Note: the PDK is modified. The flow below ran on IHP SG13G2 with a modified .lib file, in which the cells' delays, pin capacitances and power were randomly rescaled. The results are therefore not those of the original IHP SG13G2. The other PDK files (.lef, .gds, wire RC) are unchanged.

File: src/rtl/shift_arbiter.sv
// rtl/shift_arbiter.sv - two-requester round-robin front end sharing one 32-bit funnel shifter
module shift_funnel (
  input  logic [31:0] hi,
  input  logic [31:0] lo,
  input  logic [5:0]  amt,
  output logic [31:0] y
);
  assign y = 32'({hi, lo} >> amt);
endmodule

module shift_arbiter #(
  parameter int TAG_W = 4
) (
  input  logic             clk,
  input  logic             reset,
  input  logic             req0_valid,
  output logic             req0_ready,
  input  logic [31:0]      req0_a,
  input  logic [4:0]       req0_shamt,
  input  logic [1:0]       req0_f,
  input  logic [TAG_W-1:0] req0_tag,
  input  logic             req1_valid,
  output logic             req1_ready,
  input  logic [31:0]      req1_a,
  input  logic [4:0]       req1_shamt,
  input  logic [1:0]       req1_f,
  input  logic [TAG_W-1:0] req1_tag,
  output logic             rsp_valid,
  input  logic             rsp_ready,
  output logic [31:0]      rsp_y,
  output logic             rsp_src,
  output logic [TAG_W-1:0] rsp_tag
);
  logic             rsp_valid_q, rsp_valid_d;
  logic [31:0]      rsp_y_q, rsp_y_d;
  logic             rsp_src_q, rsp_src_d;
  logic [TAG_W-1:0] rsp_tag_q, rsp_tag_d;
  logic             prio_q, prio_d;

  logic             stage_free;
  logic             grant0, grant1;
  logic             acc0, acc1;
  logic [31:0]      sel_a;
  logic [4:0]       sel_shamt;
  logic [1:0]       sel_f;
  logic [TAG_W-1:0] sel_tag;
  logic [31:0]      fun_hi, fun_lo, fun_y;
  logic [5:0]       fun_amt;

  assign stage_free = ~rsp_valid_q | rsp_ready;
  assign grant0     = req0_valid & (~req1_valid | ~prio_q);
  assign grant1     = req1_valid & (~req0_valid |  prio_q);
  assign req0_ready = ~reset & stage_free & grant0;
  assign req1_ready = ~reset & stage_free & grant1;
  assign acc0       = req0_valid & req0_ready;
  assign acc1       = req1_valid & req1_ready;

  assign sel_a     = grant1 ? req1_a     : req0_a;
  assign sel_shamt = grant1 ? req1_shamt : req0_shamt;
  assign sel_f     = grant1 ? req1_f     : req0_f;
  assign sel_tag   = grant1 ? req1_tag   : req0_tag;

  // Left shifts take the high half {a,0} down by 32-shamt; right shifts take {fill,a} down by shamt.
  always_comb begin
    fun_hi  = '0;
    fun_lo  = '0;
    fun_amt = '0;
    case (sel_f)
      2'b01: begin
        fun_hi  = '0;
        fun_lo  = sel_a;
        fun_amt = {1'b0, sel_shamt};
      end
      2'b11: begin
        fun_hi  = {32{sel_a[31]}};
        fun_lo  = sel_a;
        fun_amt = {1'b0, sel_shamt};
      end
      default: begin
        fun_hi  = sel_a;
        fun_lo  = '0;
        fun_amt = 6'd32 - {1'b0, sel_shamt};
      end
    endcase
  end

  shift_funnel u_funnel (
    .hi  (fun_hi),
    .lo  (fun_lo),
    .amt (fun_amt),
    .y   (fun_y)
  );

  always_comb begin
    rsp_valid_d = rsp_valid_q;
    rsp_y_d     = rsp_y_q;
    rsp_src_d   = rsp_src_q;
    rsp_tag_d   = rsp_tag_q;
    prio_d      = prio_q;
    if (acc0 | acc1) begin
      rsp_valid_d = 1'b1;
      rsp_y_d     = fun_y;
      rsp_src_d   = acc1;
      rsp_tag_d   = sel_tag;
      prio_d      = acc0;
    end else if (rsp_ready) begin
      rsp_valid_d = 1'b0;
    end
  end

  always_ff @(posedge clk) begin
    if (reset) begin
      rsp_valid_q <= 1'b0;
      rsp_y_q     <= '0;
      rsp_src_q   <= 1'b0;
      rsp_tag_q   <= '0;
      prio_q      <= 1'b0;
    end else begin
      rsp_valid_q <= rsp_valid_d;
      rsp_y_q     <= rsp_y_d;
      rsp_src_q   <= rsp_src_d;
      rsp_tag_q   <= rsp_tag_d;
      prio_q      <= prio_d;
    end
  end

  assign rsp_valid = rsp_valid_q;
  assign rsp_y     = rsp_y_q;
  assign rsp_src   = rsp_src_q;
  assign rsp_tag   = rsp_tag_q;
endmodule
File: config.mk
export PLATFORM = ihp-sg13g2
export DESIGN_NAME = shift_arbiter
export DESIGN_NICKNAME = d
export VERILOG_FILES = /design/src/rtl/shift_arbiter.sv
export SDC_FILE = /design/constraint.sdc
export NUM_CORES = 1
export LEC_CHECK = 0
export BUFFER_PORTS_ARGS = -buffer_cell sg13g2_buf_2
export CELL_PAD_IN_SITES_DETAIL_PLACEMENT = 0
export CELL_PAD_IN_SITES_GLOBAL_PLACEMENT = 1
export CORE_MARGIN = 20
export CORE_UTILIZATION = 49
export DETAILED_ROUTE_END_ITERATION = 7
export LIB_FILES = /design/modified/sg13g2_stdcell_typ_1p20V_25C.lib
export PLACE_DENSITY = 0.86
export SLEW_MARGIN = 20
export SYNTH_ARGS = -nofsm -noshare
export SYNTH_HDL_FRONTEND = slang
export SYNTH_SLANG_ARGS = --single-unit
File: constraint.sdc
create_clock -name clk -period 3.73 [get_ports clk]
set_input_delay 0.746 -clock clk [delete_from_list [all_inputs] [get_ports clk]]
set_output_delay 0.746 -clock clk [all_outputs]
set_load 0.01 [all_outputs]
File: ihp-sg13g2_excerpts/config.mk
# Some lines of ihp-sg13g2/config.mk
# The design's config.mk overrides what is set with ?=.
export DONT_USE_CELLS += \
sg13g2_lgcp_1 \
sg13g2_sighold \
sg13g2_slgcp_1 \
sg13g2_dfrbp_2
export IO_PLACER_V ?= Metal2
export IO_PLACER_H ?= Metal3
export CORE_MARGIN ?= 17.5
export PLACE_DENSITY ?= 0.65
export MIN_ROUTING_LAYER    ?= Metal2
export MAX_ROUTING_LAYER    ?= Metal5
File: ihp-sg13g2_excerpts/tech.lef
# Some lines of ihp-sg13g2/lef/sg13g2_tech.lef
LAYER Metal2
  TYPE ROUTING ;
  DIRECTION VERTICAL ;
  PITCH 0.48 ;
  WIDTH 0.20 ;
END Metal2
LAYER Metal3
  TYPE ROUTING ;
  DIRECTION HORIZONTAL ;
  PITCH 0.42 ;
  WIDTH 0.20 ;
END Metal3
LAYER Metal4
  TYPE ROUTING ;
  DIRECTION VERTICAL ;
  PITCH 0.48 ;
  WIDTH 0.20 ;
END Metal4
LAYER Metal5
  TYPE ROUTING ;
  DIRECTION HORIZONTAL ;
  PITCH 0.42 ;
  WIDTH 0.20 ;
END Metal5
# Some lines of ihp-sg13g2/lef/sg13g2_stdcell.lef
SITE CoreSite
  CLASS CORE ;
  SIZE 0.48 BY 3.78 ;
END CoreSite
File: ihp-sg13g2_excerpts/setRC.tcl
# Some lines of ihp-sg13g2/setRC.tcl
# kohm/um and pF/um, for estimates until the routed wires are extracted.
set_layer_rc -layer Metal2 -resistance 2.53519E-03 -capacitance 1.69121E-04
set_layer_rc -layer Metal3 -resistance 1.54329E-03 -capacitance 1.82832E-04
set_layer_rc -layer Metal4 -resistance 6.31424E-04 -capacitance 1.66454E-04
set_layer_rc -layer Metal5 -resistance 6.84051E-04 -capacitance 8.57431E-05
set_wire_rc -signal -resistance 2.07259E-03 -capacitance 1.73072E-04
set_wire_rc -clock -resistance 2.48603E-03 -capacitance 1.44812E-04
File: ihp-sg13g2_excerpts/modified/cells.lib
/* Modified .lib (not the original IHP SG13G2 values) */
/* Excerpt of the modified library that the flow read. It holds, for a selection of cell families,
   the type with the most instances after synthesis of the first run. It also covers part of the
   worst setup path after layout of the first run. Some of that path's arcs have their delay table,
   with only the index points near the path's slews and loads. Where several tables fit an arc's
   edges, the slowest sets its delay; tables that set no delay on this path are left out. Further
   tables are examples, with their first few index points only. Other cells, attributes and tables
   are omitted. */
/* /design/modified/sg13g2_stdcell_typ_1p20V_25C.lib (modified) */
library (sg13g2_stdcell_typ_1p20V_25C) {
  delay_model : table_lookup;
  capacitive_load_unit (1,pf);
  leakage_power_unit : "1pW";
  time_unit : "1ns";
  voltage_unit : "1V";
  nom_voltage : 1.2;
  power_lut_template (POWER_7x7ds1) {
    variable_1 : input_transition_time;
    variable_2 : total_output_net_capacitance;
  }
  lu_table_template (TIMING_DELAY_7x7ds1) {
    variable_1 : input_net_transition;
    variable_2 : total_output_net_capacitance;
  }
  power_lut_template (passive_POWER_7x1ds1) {
    variable_1 : input_transition_time;
  }
  cell (sg13g2_a21oi_1) {
    area : 9.072;
    cell_leakage_power : 53.8042;
    pin (Y) {
      direction : "output";
      function : "!((A1*A2)+B1)";
    }
    pin (A1) {
      direction : "input";
      capacitance : 0.002381;
    }
    pin (A2) {
      direction : "input";
      capacitance : 0.0024091;
    }
    pin (B1) {
      direction : "input";
      capacitance : 0.00227385;
    }
  }
  cell (sg13g2_a221oi_1) {
    area : 14.5152;
    pin (Y) {
      direction : "output";
      function : "!((A1*A2)+(B1*B2)+C1)";
      timing () {
        related_pin : "B1";
        timing_sense : negative_unate;
        timing_type : combinational;
        when : "(A1 * !A2 * B2 * !C1)";
        cell_fall (TIMING_DELAY_7x7ds1) {
          index_1 ("0.0186, 0.0966, 0.174");
          index_2 ("0.001, 0.0234, 0.039");
          values ( \
            "0.0498116, 0.153192, 0.223425", \
            "0.0841864, 0.199325, 0.270041", \
            "0.106068, 0.24004, 0.314415" \
          );
        }
      }
    }
    pin (A1) {
      direction : "input";
      capacitance : 0.00234357;
    }
    pin (A2) {
      direction : "input";
      capacitance : 0.00237195;
    }
    pin (B1) {
      direction : "input";
      capacitance : 0.00231038;
    }
    pin (B2) {
      direction : "input";
      capacitance : 0.00238627;
    }
    pin (C1) {
      direction : "input";
      capacitance : 0.00225616;
    }
  }
  cell (sg13g2_and2_1) {
    area : 9.072;
    cell_leakage_power : 71.5572;
    pin (X) {
      direction : "output";
      function : "(A*B)";
      timing () {
        related_pin : "A";
        timing_sense : positive_unate;
        timing_type : combinational;
        cell_rise (TIMING_DELAY_7x7ds1) {
          index_1 ("0.0186, 0.0966");
          index_2 ("0.001, 0.0234");
          values ( \
            "0.0444193, 0.0905049", \
            "0.0659864, 0.112724" \
          );
        }
      }
    }
    pin (A) {
      direction : "input";
      capacitance : 0.00205947;
    }
    pin (B) {
      direction : "input";
      capacitance : 0.00205426;
    }
  }
  cell (sg13g2_buf_1) {
    area : 7.2576;
    cell_leakage_power : 43.0236;
    pin (X) {
      direction : "output";
      function : "A";
      timing () {
        related_pin : "A";
        timing_sense : positive_unate;
        timing_type : combinational;
        cell_rise (TIMING_DELAY_7x7ds1) {
          index_1 ("0.0186, 0.0966, 0.174, 0.3294, 0.6408");
          index_2 ("0.0234, 0.039, 0.0648");
          values ( \
            "0.0784142, 0.108046, 0.156957", \
            "0.101475, 0.131155, 0.179989", \
            "0.11613, 0.145753, 0.19467", \
            "0.137839, 0.167406, 0.216102", \
            "0.169325, 0.19864, 0.247273" \
          );
        }
      }
    }
    pin (A) {
      direction : "input";
      capacitance : 0.00178808;
    }
  }
  cell (sg13g2_dfrbpq_1) {
    area : 48.9888;
    cell_leakage_power : 214.417;
    pin (Q) {
      direction : "output";
      function : "IQ";
      timing () {
        related_pin : "CLK";
        timing_sense : non_unate;
        timing_type : rising_edge;
        cell_rise (TIMING_DELAY_7x7ds1) {
          index_1 ("0.0186, 0.0966, 0.174");
          index_2 ("0.001, 0.0234, 0.039");
          values ( \
            "0.0922241, 0.130718, 0.156274", \
            "0.114391, 0.153224, 0.178849", \
            "0.129536, 0.168297, 0.193916" \
          );
        }
      }
    }
    pin (CLK) {
      direction : "input";
      capacitance : 0.00227114;
      internal_power () {
        rise_power (passive_POWER_7x1ds1) {
          index_1 ("0.0186, 0.0966, 0.174");
          values ( \
            "0.0121515, 0.0117266, 0.0117556" \
          );
        }
      }
    }
    pin (D) {
      direction : "input";
      capacitance : 0.00116409;
    }
    pin (RESET_B) {
      direction : "input";
      capacitance : 0.00417106;
    }
    ff (IQ,IQN) {
      clear : "RESET_B'";
      clocked_on : "CLK";
      next_state : "D";
    }
  }
  cell (sg13g2_inv_1) {
    area : 5.4432;
    cell_leakage_power : 43.4722;
    pin (Y) {
      direction : "output";
      function : "!(A)";
      timing () {
        related_pin : "A";
        timing_sense : negative_unate;
        timing_type : combinational;
        cell_rise (TIMING_DELAY_7x7ds1) {
          index_1 ("0.0186, 0.0966");
          index_2 ("0.001, 0.0234");
          values ( \
            "0.0228268, 0.0942356", \
            "0.0442151, 0.141391" \
          );
        }
      }
    }
    pin (A) {
      direction : "input";
      capacitance : 0.00266673;
    }
  }
  cell (sg13g2_mux2_1) {
    area : 18.144;
    cell_leakage_power : 110.853;
    pin (X) {
      direction : "output";
      function : "(!S*A0)+(S*A1)";
      timing () {
        related_pin : "S";
        timing_sense : negative_unate;
        timing_type : combinational;
        when : "(A0 * !A1)";
        cell_fall (TIMING_DELAY_7x7ds1) {
          index_1 ("0.0966, 0.174, 0.3294");
          index_2 ("0.0234, 0.039, 0.0648");
          values ( \
            "0.152318, 0.175517, 0.212795", \
            "0.165858, 0.189153, 0.226404", \
            "0.185448, 0.208679, 0.245997" \
          );
        }
      }
      internal_power () {
        related_pin : "S";
        rise_power (POWER_7x7ds1) {
          index_1 ("0.0186, 0.0966");
          index_2 ("0.001, 0.0234, 0.039");
          values ( \
            "0.00998445, 0.0104031, 0.0104334", \
            "0.00988397, 0.0102814, 0.0103456" \
          );
        }
      }
    }
    pin (A0) {
      direction : "input";
      capacitance : 0.00247469;
    }
    pin (A1) {
      direction : "input";
      capacitance : 0.0025673;
    }
    pin (S) {
      direction : "input";
      capacitance : 0.00449478;
    }
  }
  cell (sg13g2_nand2_1) {
    area : 7.2576;
    cell_leakage_power : 60.9342;
    pin (Y) {
      direction : "output";
      function : "!(A*B)";
      timing () {
        related_pin : "A";
        timing_sense : negative_unate;
        timing_type : combinational;
        cell_rise (TIMING_DELAY_7x7ds1) {
          index_1 ("0.0186, 0.0966, 0.174");
          index_2 ("0.001, 0.0234, 0.039");
          values ( \
            "0.0143123, 0.054722, 0.0819605", \
            "0.0275345, 0.0815932, 0.109803", \
            "0.034133, 0.102884, 0.134463" \
          );
        }
      }
    }
    pin (A) {
      direction : "input";
      capacitance : 0.00230874;
    }
    pin (B) {
      direction : "input";
      capacitance : 0.0023825;
    }
  }
  cell (sg13g2_nor2_1) {
    area : 7.2576;
    cell_leakage_power : 30.6817;
    pin (Y) {
      direction : "output";
      function : "!(A+B)";
      timing () {
        related_pin : "A";
        timing_sense : negative_unate;
        timing_type : combinational;
        cell_rise (TIMING_DELAY_7x7ds1) {
          index_1 ("0.0186, 0.0966");
          index_2 ("0.001, 0.0234, 0.039");
          values ( \
            "0.0276856, 0.114125, 0.173379", \
            "0.043303, 0.134666, 0.19412" \
          );
        }
      }
    }
    pin (A) {
      direction : "input";
      capacitance : 0.00273661;
    }
    pin (B) {
      direction : "input";
      capacitance : 0.00262715;
    }
  }
  cell (sg13g2_o21ai_1) {
    area : 9.072;
    cell_leakage_power : 65.8528;
    pin (Y) {
      direction : "output";
      function : "!((A1+A2)*B1)";
      timing () {
        related_pin : "A1";
        timing_sense : negative_unate;
        timing_type : combinational;
        cell_rise (TIMING_DELAY_7x7ds1) {
          index_1 ("0.0186, 0.0966");
          index_2 ("0.001, 0.0234, 0.039");
          values ( \
            "0.0401049, 0.134176, 0.19859", \
            "0.057209, 0.153619, 0.218203" \
          );
        }
      }
      internal_power () {
        related_pin : "B1";
        rise_power (POWER_7x7ds1) {
          index_1 ("0.0186, 0.0966");
          index_2 ("0.001, 0.0234, 0.039");
          values ( \
            "0.00141543, 0.00184466, 0.00183829", \
            "0.00128725, 0.0016474, 0.00167997" \
          );
        }
      }
    }
    pin (A1) {
      direction : "input";
      capacitance : 0.00320297;
    }
    pin (A2) {
      direction : "input";
      capacitance : 0.00317357;
    }
    pin (B1) {
      direction : "input";
      capacitance : 0.00304915;
    }
  }
  cell (sg13g2_or2_1) {
    area : 9.072;
    cell_leakage_power : 40.2132;
    pin (X) {
      direction : "output";
      function : "(A+B)";
      timing () {
        related_pin : "A";
        timing_sense : positive_unate;
        timing_type : combinational;
        cell_rise (TIMING_DELAY_7x7ds1) {
          index_1 ("0.0186, 0.0966");
          index_2 ("0.001, 0.0234, 0.039");
          values ( \
            "0.0377657, 0.0819685, 0.111069", \
            "0.0626654, 0.107219, 0.136354" \
          );
        }
      }
    }
    pin (A) {
      direction : "input";
      capacitance : 0.00249344;
    }
    pin (B) {
      direction : "input";
      capacitance : 0.00232009;
    }
  }
  cell (sg13g2_tiehi) {
    area : 7.2576;
    cell_leakage_power : 24.9684;
    pin (L_HI) {
      direction : "output";
      function : "1";
    }
  }
  cell (sg13g2_xnor2_1) {
    area : 14.5152;
    cell_leakage_power : 116.86;
    pin (Y) {
      direction : "output";
      function : "!(A^B)";
      timing () {
        related_pin : "A";
        timing_sense : non_unate;
        timing_type : combinational;
        cell_rise (TIMING_DELAY_7x7ds1) {
          index_1 ("0.0186, 0.0966");
          index_2 ("0.001, 0.0234");
          values ( \
            "0.0402531, 0.137947", \
            "0.060634, 0.161751" \
          );
        }
      }
    }
    pin (A) {
      direction : "input";
      capacitance : 0.0047223;
    }
    pin (B) {
      direction : "input";
      capacitance : 0.00427418;
    }
  }
}
(results with the modified .lib)
# Cells and area after synthesis of the first run, for the excerpt's cell types
synth_cells_by_type:
  columns: ["cell_type", "n", "area_um2"]
  rows:
  - ["mux2_1", 108, 1959.6]
  - ["nand2_1", 90, 653.2]
  - ["o21ai_1", 86, 780.2]
  - ["a21oi_1", 68, 616.9]
  - ["buf_1", 67, 486.3]
  - ["nor2_1", 67, 486.3]
  - ["a221oi_1", 56, 812.9]
  - ["dfrbpq_1", 39, 1910.6]
  - ["and2_1", 33, 299.4]
  - ["inv_1", 22, 119.8]
  - ["or2_1", 13, 117.9]
  - ["xnor2_1", 2, 29.0]
  - ["tiehi", 1, 7.3]
  - ["other types (24)", 363, 4256.5]
  - ["all cells", 1015, 12535.6]

# Cell delays on the worst setup path of the routed design of the first run
# With extracted wires. A load is pins plus wire; the timer also models wire resistance, so a delay can differ from the table's value at that load.
layout_launch:
  kind: "input -> register"
  port_arrival_ns: 0.7460
layout_arcs:
  columns: ["cell_type", "pins", "edge_in_out", "wire_delay_in_ns", "input_slew_ns", "fanout", "output_load_pF", "cell_delay_ns"]
  rows:
  - ["buf_2", "A -> X", "rise -> rise", 0.0001, 0.0003, 2, 0.0076, 0.0389]
  - ["buf_1", "A -> X", "rise -> rise", 0.0000, 0.0177, 8, 0.0308, 0.0920]
  - ["or2_1", "A -> X", "rise -> rise", 0.0003, 0.0892, 1, 0.0028, 0.0638]
  - ["a221oi_1", "B1 -> Y", "rise -> fall", 0.0000, 0.0162, 1, 0.0031, 0.0584]
  - ["a22oi_1", "A2 -> Y", "fall -> rise", 0.0000, 0.0729, 8, 0.0465, 0.3792]
  - ["buf_1", "A -> X", "rise -> rise", 0.0019, 0.4475, 6, 0.0258, 0.1541]
  - ["buf_1", "A -> X", "rise -> rise", 0.0004, 0.0776, 8, 0.0347, 0.1172]
  - ["buf_1", "A -> X", "rise -> rise", 0.0000, 0.1000, 7, 0.0426, 0.1384]
  - ["mux2_1", "S -> X", "rise -> fall", 0.0003, 0.1214, 4, 0.0246, 0.1581]
  - ["a221oi_1", "B2 -> Y", "fall -> rise", 0.0006, 0.0600, 2, 0.0078, 0.2006]
  - ["a21oi_1", "B1 -> Y", "rise -> fall", 0.0001, 0.1882, 1, 0.0036, 0.0752]
  - ["a221oi_1", "A2 -> Y", "fall -> rise", 0.0000, 0.0657, 1, 0.0024, 0.1633]
layout_path_end:
  arrival_time_ns: 2.3891
  required_ns: 3.7493
  path_slack_ns: 1.3603

(results with the modified .lib)
==> out/qor.json, run 1 <==
{
  "outcome": {
    "status": "completed"
  },
  "cts": {
    "post_cts_resize_count": 0,
    "h-tree-depth": 3,
    "tritoncts.num_buffers": 9,
    "max-clock-path-buffers": 2,
    "clk_latency_ns": 0.11,
    "postCtsSetupBuffers": 0,
    "clk_pin_slew_worst_paths_ns": 0.02,
    "tritoncts": "built",
    "ctsHoldBuffers": 0,
    "cts.sinks": 39,
    "clk_root_buffer_cell": "sg13g2_buf_8"
  },
  "logic_synthesis": {
    "yosysUniqueCellTypes": 37,
    "syn-mean-instance-area_um2": 12.4,
    "synth_register_bits": 39,
    "synth-main-ff-cell": "sg13g2_dfrbpq_1",
    "postSynthCellCount": 1015,
    "synth.cell_area_um2": 12500,
    "yosys_warnings": 1,
    "synth.yosys.seq_area_share_pct": 15.2
  },
  "timing": {
    "rsz0062_at_grt": "no",
    "worst_pin_slew_ns": 0.447,
    "drv_fanout": 0,
    "totalNegativeSetupSlack_ns": 0,
    "slew_headroom_pct": 82.2,
    "fin_crit_ns": 2.37,
    "setup_slack_ns": 1.36,
    "maxClockFrequency_mhz": 422,
    "hold_viol": 0,
    "finClkSkew_ns": 0.00413,
    "report.final.slew_viol_count": 0,
    "final.hold.worst_slack_ns": 0.174,
    "min_period_over_period_pct": 63.5,
    "total_of_endpoints_with_negative_setup_slack_in_the_final_report": 0
  },
  "global_routing": {
    "grt_pass1_wl_mm": 58.7,
    "grt_start_max_net_pins": 9,
    "grt_antenna_before_repair": 0,
    "grt_overflow_total": 0,
    "gr-usage-all-layers_pct": 13.0,
    "grt_pass1_vias": 8451
  },
  "route": {
    "post_drt_via_cell_ratio": 7.17,
    "number_of_remaining_drc_errors": 0,
    "drt-metal2-wl_mm": 16.8,
    "drt-total-wl_mm": 39.3,
    "final_antenna_net_count": 0,
    "detail_route.iter0.violations": 740,
    "routed-via-count": 8574,
    "dr.pass1.iters": 7,
    "post_drt_wl_per_cell_um": 32.9,
    "wl_metal4_mm": 2.85,
    "metal3_length_mm": 19.5
  },
  "setup_path": {
    "cpPeakStageDelay_ns": 0.38,
    "cp.required_ns": 3.75,
    "critical_path.top_delay_family": "compound AO/OA/AOI/OAI gates",
    "crit_path_end_kind": "register",
    "cp_cell_sequence": "buf_2 > buf_1 > or2_1 > a221oi_1 > a22oi_1 > buf_1 > buf_1 > buf_1 > mux2_1 > a221oi_1 > a21oi_1 > a221oi_1",
    "critical_path_class": "in2reg",
    "critical_path_peak_fanout": 8,
    "worstSetupStartpointType": "primary input",
    "crit_buf_inv": 5,
    "worstPathArrival_ns": 2.39,
    "critical_path.most_common_cell": "sg13g2_buf_1",
    "crit_path_top_delay_cell": "sg13g2_a22oi_1"
  },
  "power_and_ir_drop": {
    "pwr-share-comb_pct": 49.3,
    "peakVddDrop_mv": 2.72,
    "power.clock.fraction_pct": 14.8,
    "share_seq_of_total_power_pct": 36.0,
    "powerDensity_nw_per_um2": 139,
    "internal_power_uw": 1320,
    "leakage_uw": 0.315,
    "netSwitchingPower_uw": 629,
    "power_switching_share_pct": 32.3,
    "total_power_consumption_uw": 1950
  },
  "die": {
    "die_height_um": 200,
    "core-area_um2": 24700,
    "well_tap_count": 0,
    "core.rowCount": 41,
    "die_footprint_um2": 40000,
    "design.portCount": 131,
    "die_width_um": 200,
    "effective_utilization_at_floorplan_pct": 50.8
  },
  "cells_and_area": {
    "n_antenna_cell": 0,
    "final_area_um2": 14000,
    "finalNetCount": 1288,
    "drive_above_1_share_pct": 12.3,
    "areaGrowthSynthToFinish_pct": 11.7
  },
  "placement": {
    "port_buffers": 130,
    "place_ws_ns": 1.24,
    "globalplace.congestion": 0.676,
    "dp_hpwl_mm": 34.1,
    "placedInstanceArea_um2": 13800
  },
  "job": {
    "timing.max_cap.violations": 0
  },
  "min_path": {
    "hold_class": "reg2reg"
  }
}
-- cell usage after synthesis, types with 2 or more instances --
master	number	area, µm²
sg13g2_nor2_1	67	486
sg13g2_buf_8	5	118
sg13g2_mux2_1	108	1960
sg13g2_and4_1	9	131
sg13g2_nand4_1	26	283
sg13g2_inv_1	22	120
sg13g2_and2_1	33	299
sg13g2_buf_4	10	145
sg13g2_nor3_1	32	290
sg13g2_dfrbpq_1	39	1910
sg13g2_buf_1	67	486
sg13g2_or4_1	3	43.5
sg13g2_a21o_1	23	292
sg13g2_o21ai_1	86	780
sg13g2_a21oi_2	3	43.5
sg13g2_and3_1	13	165
sg13g2_or2_1	13	118
sg13g2_nor2b_1	15	136
sg13g2_a22oi_1	50	542
sg13g2_nand3b_1	5	63.5
sg13g2_xor2_1	2	29.0
sg13g2_or3_1	7	88.9
sg13g2_a21oi_1	68	617
sg13g2_nand3_1	54	490
sg13g2_a221oi_1	56	813
sg13g2_nor4_1	18	196
sg13g2_nand2b_1	28	254
sg13g2_buf_2	42	381
sg13g2_nand2_1	90	653
sg13g2_mux4_1	13	495
sg13g2_xnor2_1	2	29.0
-- state kept, by name (all words and copies together), names as in the netlist --
signal     flops
rsp_y         32
rsp_tag        4
prio_q         1
rsp_src        1
rsp_valid      1
-- area by class of cell --
| cell class | instances | area, µm² |
|---|---|---|
| clock buffers | 9 | 212 |
| clock inverters | 1 | 5.44 |
| fillers | 1528 | 10700 |
| inverters | 24 | 138 |
| multi-input cells | 827 | 9350 |
| flip-flops and latches | 39 | 1910 |
| tie cells | 39 | 283 |
| repair buffers | 257 | 2100 |
-- power groups by stage --
stage	Clock (µW)	Combinational (µW)	Sequential, µW
5_1_grt	310	1030	704
3_5_place_dp	0	931	704
4_1_cts	292	934	701
2_1_floorplan	0	651	710
6_report	288	959	700
3_3_place_gp	0	929	702
-- per-stage QoR --
step / utilization, % / cells
after floorplan: - / 1053
after global placement: 55.8 / 1186
after detailed placement: 55.8 / 1186
after CTS: 56.7 / 1196
after global routing: 56.7 / 1196
final: 56.7 / 1196
-- layer usage --
metal / GRT usage [%] / part of all wire (%) / vias to the layer above
Metal5: 0.0530 / 0.43 / -
Metal4: 0.403 / 7.2 / 18
Metal3: 22.8 / 50 / 419
Metal2: 29.3 / 43 / 4015
Metal1: - / - / 4122
-- path summary, 6_finish.rpt --
check	startpoint	endpoint	slack, ns	cells after the start
setup / recovery	req1_shamt[1]	rsp_y[6]$_SDFFE_PP0P_	1.36	12
hold / removal	rsp_y[10]$_SDFFE_PP0P_	rsp_y[10]$_SDFFE_PP0P_	0.17	2
setup reg to reg	prio_q$_SDFFE_PP0P_	rsp_y[6]$_SDFFE_PP0P_	1.95	10
hold reg to reg	rsp_y[10]$_SDFFE_PP0P_	rsp_y[10]$_SDFFE_PP0P_	0.17	2
-- cells in the final DEF, fill, tap and decap left out, types with 15 or more instances in the layout --
cell,count
sg13g2_nor2_1,67
sg13g2_tiehi,39
sg13g2_buf_2,130
sg13g2_nor4_1,18
sg13g2_inv_1,23
sg13g2_a221oi_1,56
sg13g2_nand3_1,54
sg13g2_nand2_1,90
sg13g2_nand2b_1,28
sg13g2_nor3_1,32
sg13g2_mux2_1,108
sg13g2_a21o_1,23
sg13g2_o21ai_1,86
sg13g2_a21oi_1,68
sg13g2_and2_1,33
sg13g2_dfrbpq_1,39
sg13g2_buf_1,127
sg13g2_nand4_1,26
sg13g2_nor2b_1,15
sg13g2_a22oi_1,50
-- kinds of logic (layout without fill, tap and decap cells) --
group | after synthesis | count (layout) | synth area share, %
buf+inv | 148 | 291 | 10.1
simple gates | 416 | 416 | 29.9
compound gates | 286 | 286 | 24.6
mux | 121 | 121 | 19.6
flops | 39 | 39 | 15.2
other cells | 1 | 39 | 0.0579
xor+xnor | 4 | 4 | 0.463
-- worst register-to-register path, delay by kind of cell, from the launching register on --
kind	cells	stage delay [ns]
AO/OA/AOI/OAI	5	0.89
buffers and inverters	3	0.42
multiplexers	1	0.16
flip-flops	1	0.13
AND/OR/NAND/NOR	1	0.10
Power figures use the tool's default switching activity.
==> run 2, diff against run 1 <==
Settings changed: CORE_UTILIZATION 49 to 41, PLACE_DENSITY 0.86 to 0.76.
Clock period 3.73 ns to 2 ns, I/O delays scaled along.
(results with the modified .lib)
==> out/qor.json, run 2 (synthesis results as in run 1) <==
{
  "route": {
    "post_drt_via_cell_ratio": {"value": 7.05, "change": "-1.7%"},
    "metal3_length": {"value": 20.9, "unit": "mm", "change": "+7.5%"},
    "wl_metal4": {"value": 2.39, "unit": "mm", "change": "-16%"},
    "drt-total-wl": {"value": 42.0, "unit": "mm", "change": "+6.6%"},
    "routed-via-count": {"value": 8676, "change": "+1.2%"},
    "detail_route.iter0.violations": {"value": 642, "change": "-13%"},
    "post_drt_wl_per_cell": {"value": 34.1, "unit": "µm", "change": "+3.6%"},
    "final_antenna_net_count": {"value": 0, "change": "unchanged"},
    "dr.pass1.iters": {"value": 5, "change": "-2"},
    "number_of_remaining_drc_errors": {"value": 0, "change": "unchanged"},
    "drt-metal2-wl": {"value": 18.6, "unit": "mm", "change": "+10%"}
  },
  "die": {
    "design.portCount": {"value": 131, "change": "unchanged"},
    "core.rowCount": {"value": 45, "change": "+9.8%"},
    "die_footprint": {"value": 46200, "unit": "µm²", "change": "+15%"},
    "well_tap_count": {"value": 0, "change": "unchanged"},
    "effective_utilization_at_floorplan": {"value": 42.3, "unit": "%", "change": "-8.5 points"},
    "core-area": {"value": 29600, "unit": "µm²", "change": "+20%"},
    "die_width": {"value": 215, "unit": "µm", "change": "+7.5%"},
    "die_height": {"value": 215, "unit": "µm", "change": "+7.5%"}
  },
  "timing": {
    "slew_headroom": {"value": 87.5, "unit": "%", "change": "+5.4 points"},
    "totalNegativeSetupSlack": {"value": 0, "unit": "ns", "change": "unchanged"},
    "total_of_endpoints_with_negative_setup_slack_in_the_final_report": {"value": 0, "change": "unchanged"},
    "drv_fanout": {"value": 0, "change": "unchanged"},
    "final.hold.worst_slack": {"value": 0.184, "unit": "ns", "change": "+0.0105 ns"},
    "finClkSkew": {"value": 0.00200, "unit": "ns", "change": "-0.00214 ns"},
    "report.final.slew_viol_count": {"value": 0, "change": "unchanged"},
    "maxClockFrequency_mhz": 544,
    "min_period_over_period_pct": 91.9,
    "worst_pin_slew": {"value": 0.313, "unit": "ns", "change": "-0.134 ns"},
    "hold_viol": {"value": 0, "change": "unchanged"},
    "fin_crit_ns": 1.84,
    "setup_slack": {"value": 0.162, "unit": "ns", "change": "-1.20 ns"},
    "rsz0062_at_grt": "no"
  },
  "setup_path": {
    "critical_path.top_delay_family": "compound AO/OA/AOI/OAI gates",
    "critical_path_peak_fanout": {"value": 8, "change": "unchanged"},
    "cpPeakStageDelay": {"value": 0.21, "unit": "ns", "change": "-0.17 ns"},
    "critical_path.most_common_cell": "sg13g2_buf_1",
    "worstSetupStartpointType": "primary input",
    "crit_buf_inv": {"value": 5, "change": "unchanged"},
    "crit_path_top_delay_cell": "sg13g2_a22oi_1",
    "setup.reg_to_reg.worst_slack": {"value": 0.39, "unit": "ns", "change": "-1.56 ns"},
    "cp.required": {"value": 2.02, "unit": "ns", "change": "-1.73 ns"},
    "critical_path_class": "in2reg",
    "crit_path_end_kind": "register",
    "worstPathArrival": {"value": 1.86, "unit": "ns", "change": "-0.53 ns"},
    "cp_cell_sequence": "buf_2 > buf_1 > and2_1 > nand2_1 > a22oi_1 > buf_1 > buf_1 > buf_1 > nand2b_1 > a221oi_1 > a21o_1 > a221oi_1"
  },
  "power_and_ir_drop": {
    "leakage": {"value": 0.441, "unit": "µW", "change": "+40%"},
    "peakVddDrop": {"value": 11.4, "unit": "mV", "change": "+320%"},
    "total_power_consumption": {"value": 3710, "unit": "µW", "change": "+91%"},
    "powerDensity": {"value": 260, "unit": "nW/µm²", "change": "+87%"}
  },
  "placement": {
    "globalplace.congestion": {"value": 0.614, "change": "-9.2%"},
    "port_buffers": {"value": 130, "change": "unchanged"},
    "place_ws": {"value": 0.0721, "unit": "ns", "change": "-1.17 ns"},
    "dp_hpwl": {"value": 36.3, "unit": "mm", "change": "+6.4%"}
  },
  "cells_and_area": {
    "layout.cells.most_common_list": "149 x sg13g2_buf_1, 143 x sg13g2_buf_2, 108 x sg13g2_mux2_1",
    "n_antenna_cell": {"value": 0, "change": "unchanged"},
    "number_of_flip_flops_under_the_largest_register_name": {"value": 32, "change": "unchanged"},
    "area_used_by_multi_input_combinational_logic": {"value": 9350, "unit": "µm²", "change": "unchanged"},
    "areaGrowthSynthToFinish_pct": 13.9,
    "finalNetCount": {"value": 1323, "change": "+2.7%"},
    "final-seq-area": {"value": 1910, "unit": "µm²", "change": "unchanged"},
    "final_common_cell": "sg13g2_buf_1",
    "filler_instances": {"value": 1915, "change": "+25%"},
    "drive_above_1_share": {"value": 13.0, "unit": "%", "change": "+0.71 points"}
  },
  "outcome": {
    "status": "completed"
  },
  "cts": {
    "h-tree-depth": {"value": 3, "change": "unchanged"},
    "cts.sinks": {"value": 39, "change": "unchanged"},
    "clk_root_buffer_cell": "sg13g2_buf_8",
    "post_cts_resize_count": {"value": 0, "change": "unchanged"},
    "max-clock-path-buffers": {"value": 2, "change": "unchanged"},
    "postCtsSetupBuffers": {"value": 0, "change": "unchanged"},
    "clk_pin_slew_worst_paths": {"value": 0.02, "unit": "ns", "change": "about the same"},
    "tritoncts.num_buffers": {"value": 9, "change": "unchanged"},
    "tritoncts": "built",
    "ctsHoldBuffers": {"value": 0, "change": "unchanged"},
    "clk_latency": {"value": 0.11, "unit": "ns", "change": "about the same"}
  },
  "global_routing": {
    "grt_overflow_total": {"value": 0, "change": "unchanged"},
    "grt_start_max_net_pins": {"value": 9, "change": "unchanged"},
    "grt_pass1_wl": {"value": 62.1, "unit": "mm", "change": "+5.8%"},
    "grt_antenna_before_repair": {"value": 0, "change": "unchanged"},
    "grt_pass1_vias": {"value": 8650, "change": "+2.4%"},
    "gr-usage-all-layers": {"value": 12.0, "unit": "%", "change": "-0.96 points"}
  },
  "min_path": {
    "hold_class": "reg2reg"
  },
  "job": {
    "timing.max_cap.violations": {"value": 0, "change": "unchanged"}
  }
}
run 2: per-stage QoR:
step | cells | instance area (µm²) | util (%)
3_3_place_gp | 1221 | 14100 | 47.4
3_5_place_dp | 1221 | 14100 | 47.4
5_1_grt | 1231 | 14300 | 48.2
2_1_floorplan | 1053 | 12800 | -
4_1_cts | 1231 | 14300 | 48.2
6_report | 1231 | 14300 | 48.2
run 2: layer usage:
metal | up-vias | global-route usage (%) | share of wire, %
Metal1 | 4178 | - | -
Metal2 | 4127 | 27.2 | 44
Metal3 | 365 | 21.2 | 50
Metal4 | 6 | 0.251 | 5.7
Metal5 | - | 0 | 0.072
run 2: path summary, 6_finish.rpt:
kind | start | end | cells after the start
setup / recovery | req1_f[0] | rsp_y[29]$_SDFFE_PP0P_ | 12
hold / removal | prio_q$_SDFFE_PP0P_ | prio_q$_SDFFE_PP0P_ | 2
setup reg to reg | prio_q$_SDFFE_PP0P_ | rsp_y[29]$_SDFFE_PP0P_ | 12
hold reg to reg | prio_q$_SDFFE_PP0P_ | prio_q$_SDFFE_PP0P_ | 2
run 2: report_power, final:
part	internal [µW]	switching [µW]
clock	365	182
combinational	842	1010
sequential	1280	27.3
total	2490	1220
run 2: cell type report:
cell class | count | share of cell area, %
Clock buffer | 9 | 1.49
Tie cell | 39 | 1.98
Inverter | 24 | 0.966
Sequential cell | 39 | 13.4
Multi-Input combinational cell | 827 | 65.5
Clock inverter | 1 | 0.0381
Timing Repair Buffer | 292 | 16.7
run 2: worst reg2reg max path: cells and delay by family (launching register included):
| family | cells | stage delay, ns |
|---|---|---|
| AND/OR/NAND/NOR | 2 | 0.19 |
| buffers and inverters | 4 | 0.34 |
| AO/OA/AOI/OAI | 5 | 0.75 |
| multiplexers | 1 | 0.11 |
| flip-flops | 1 | 0.12 |
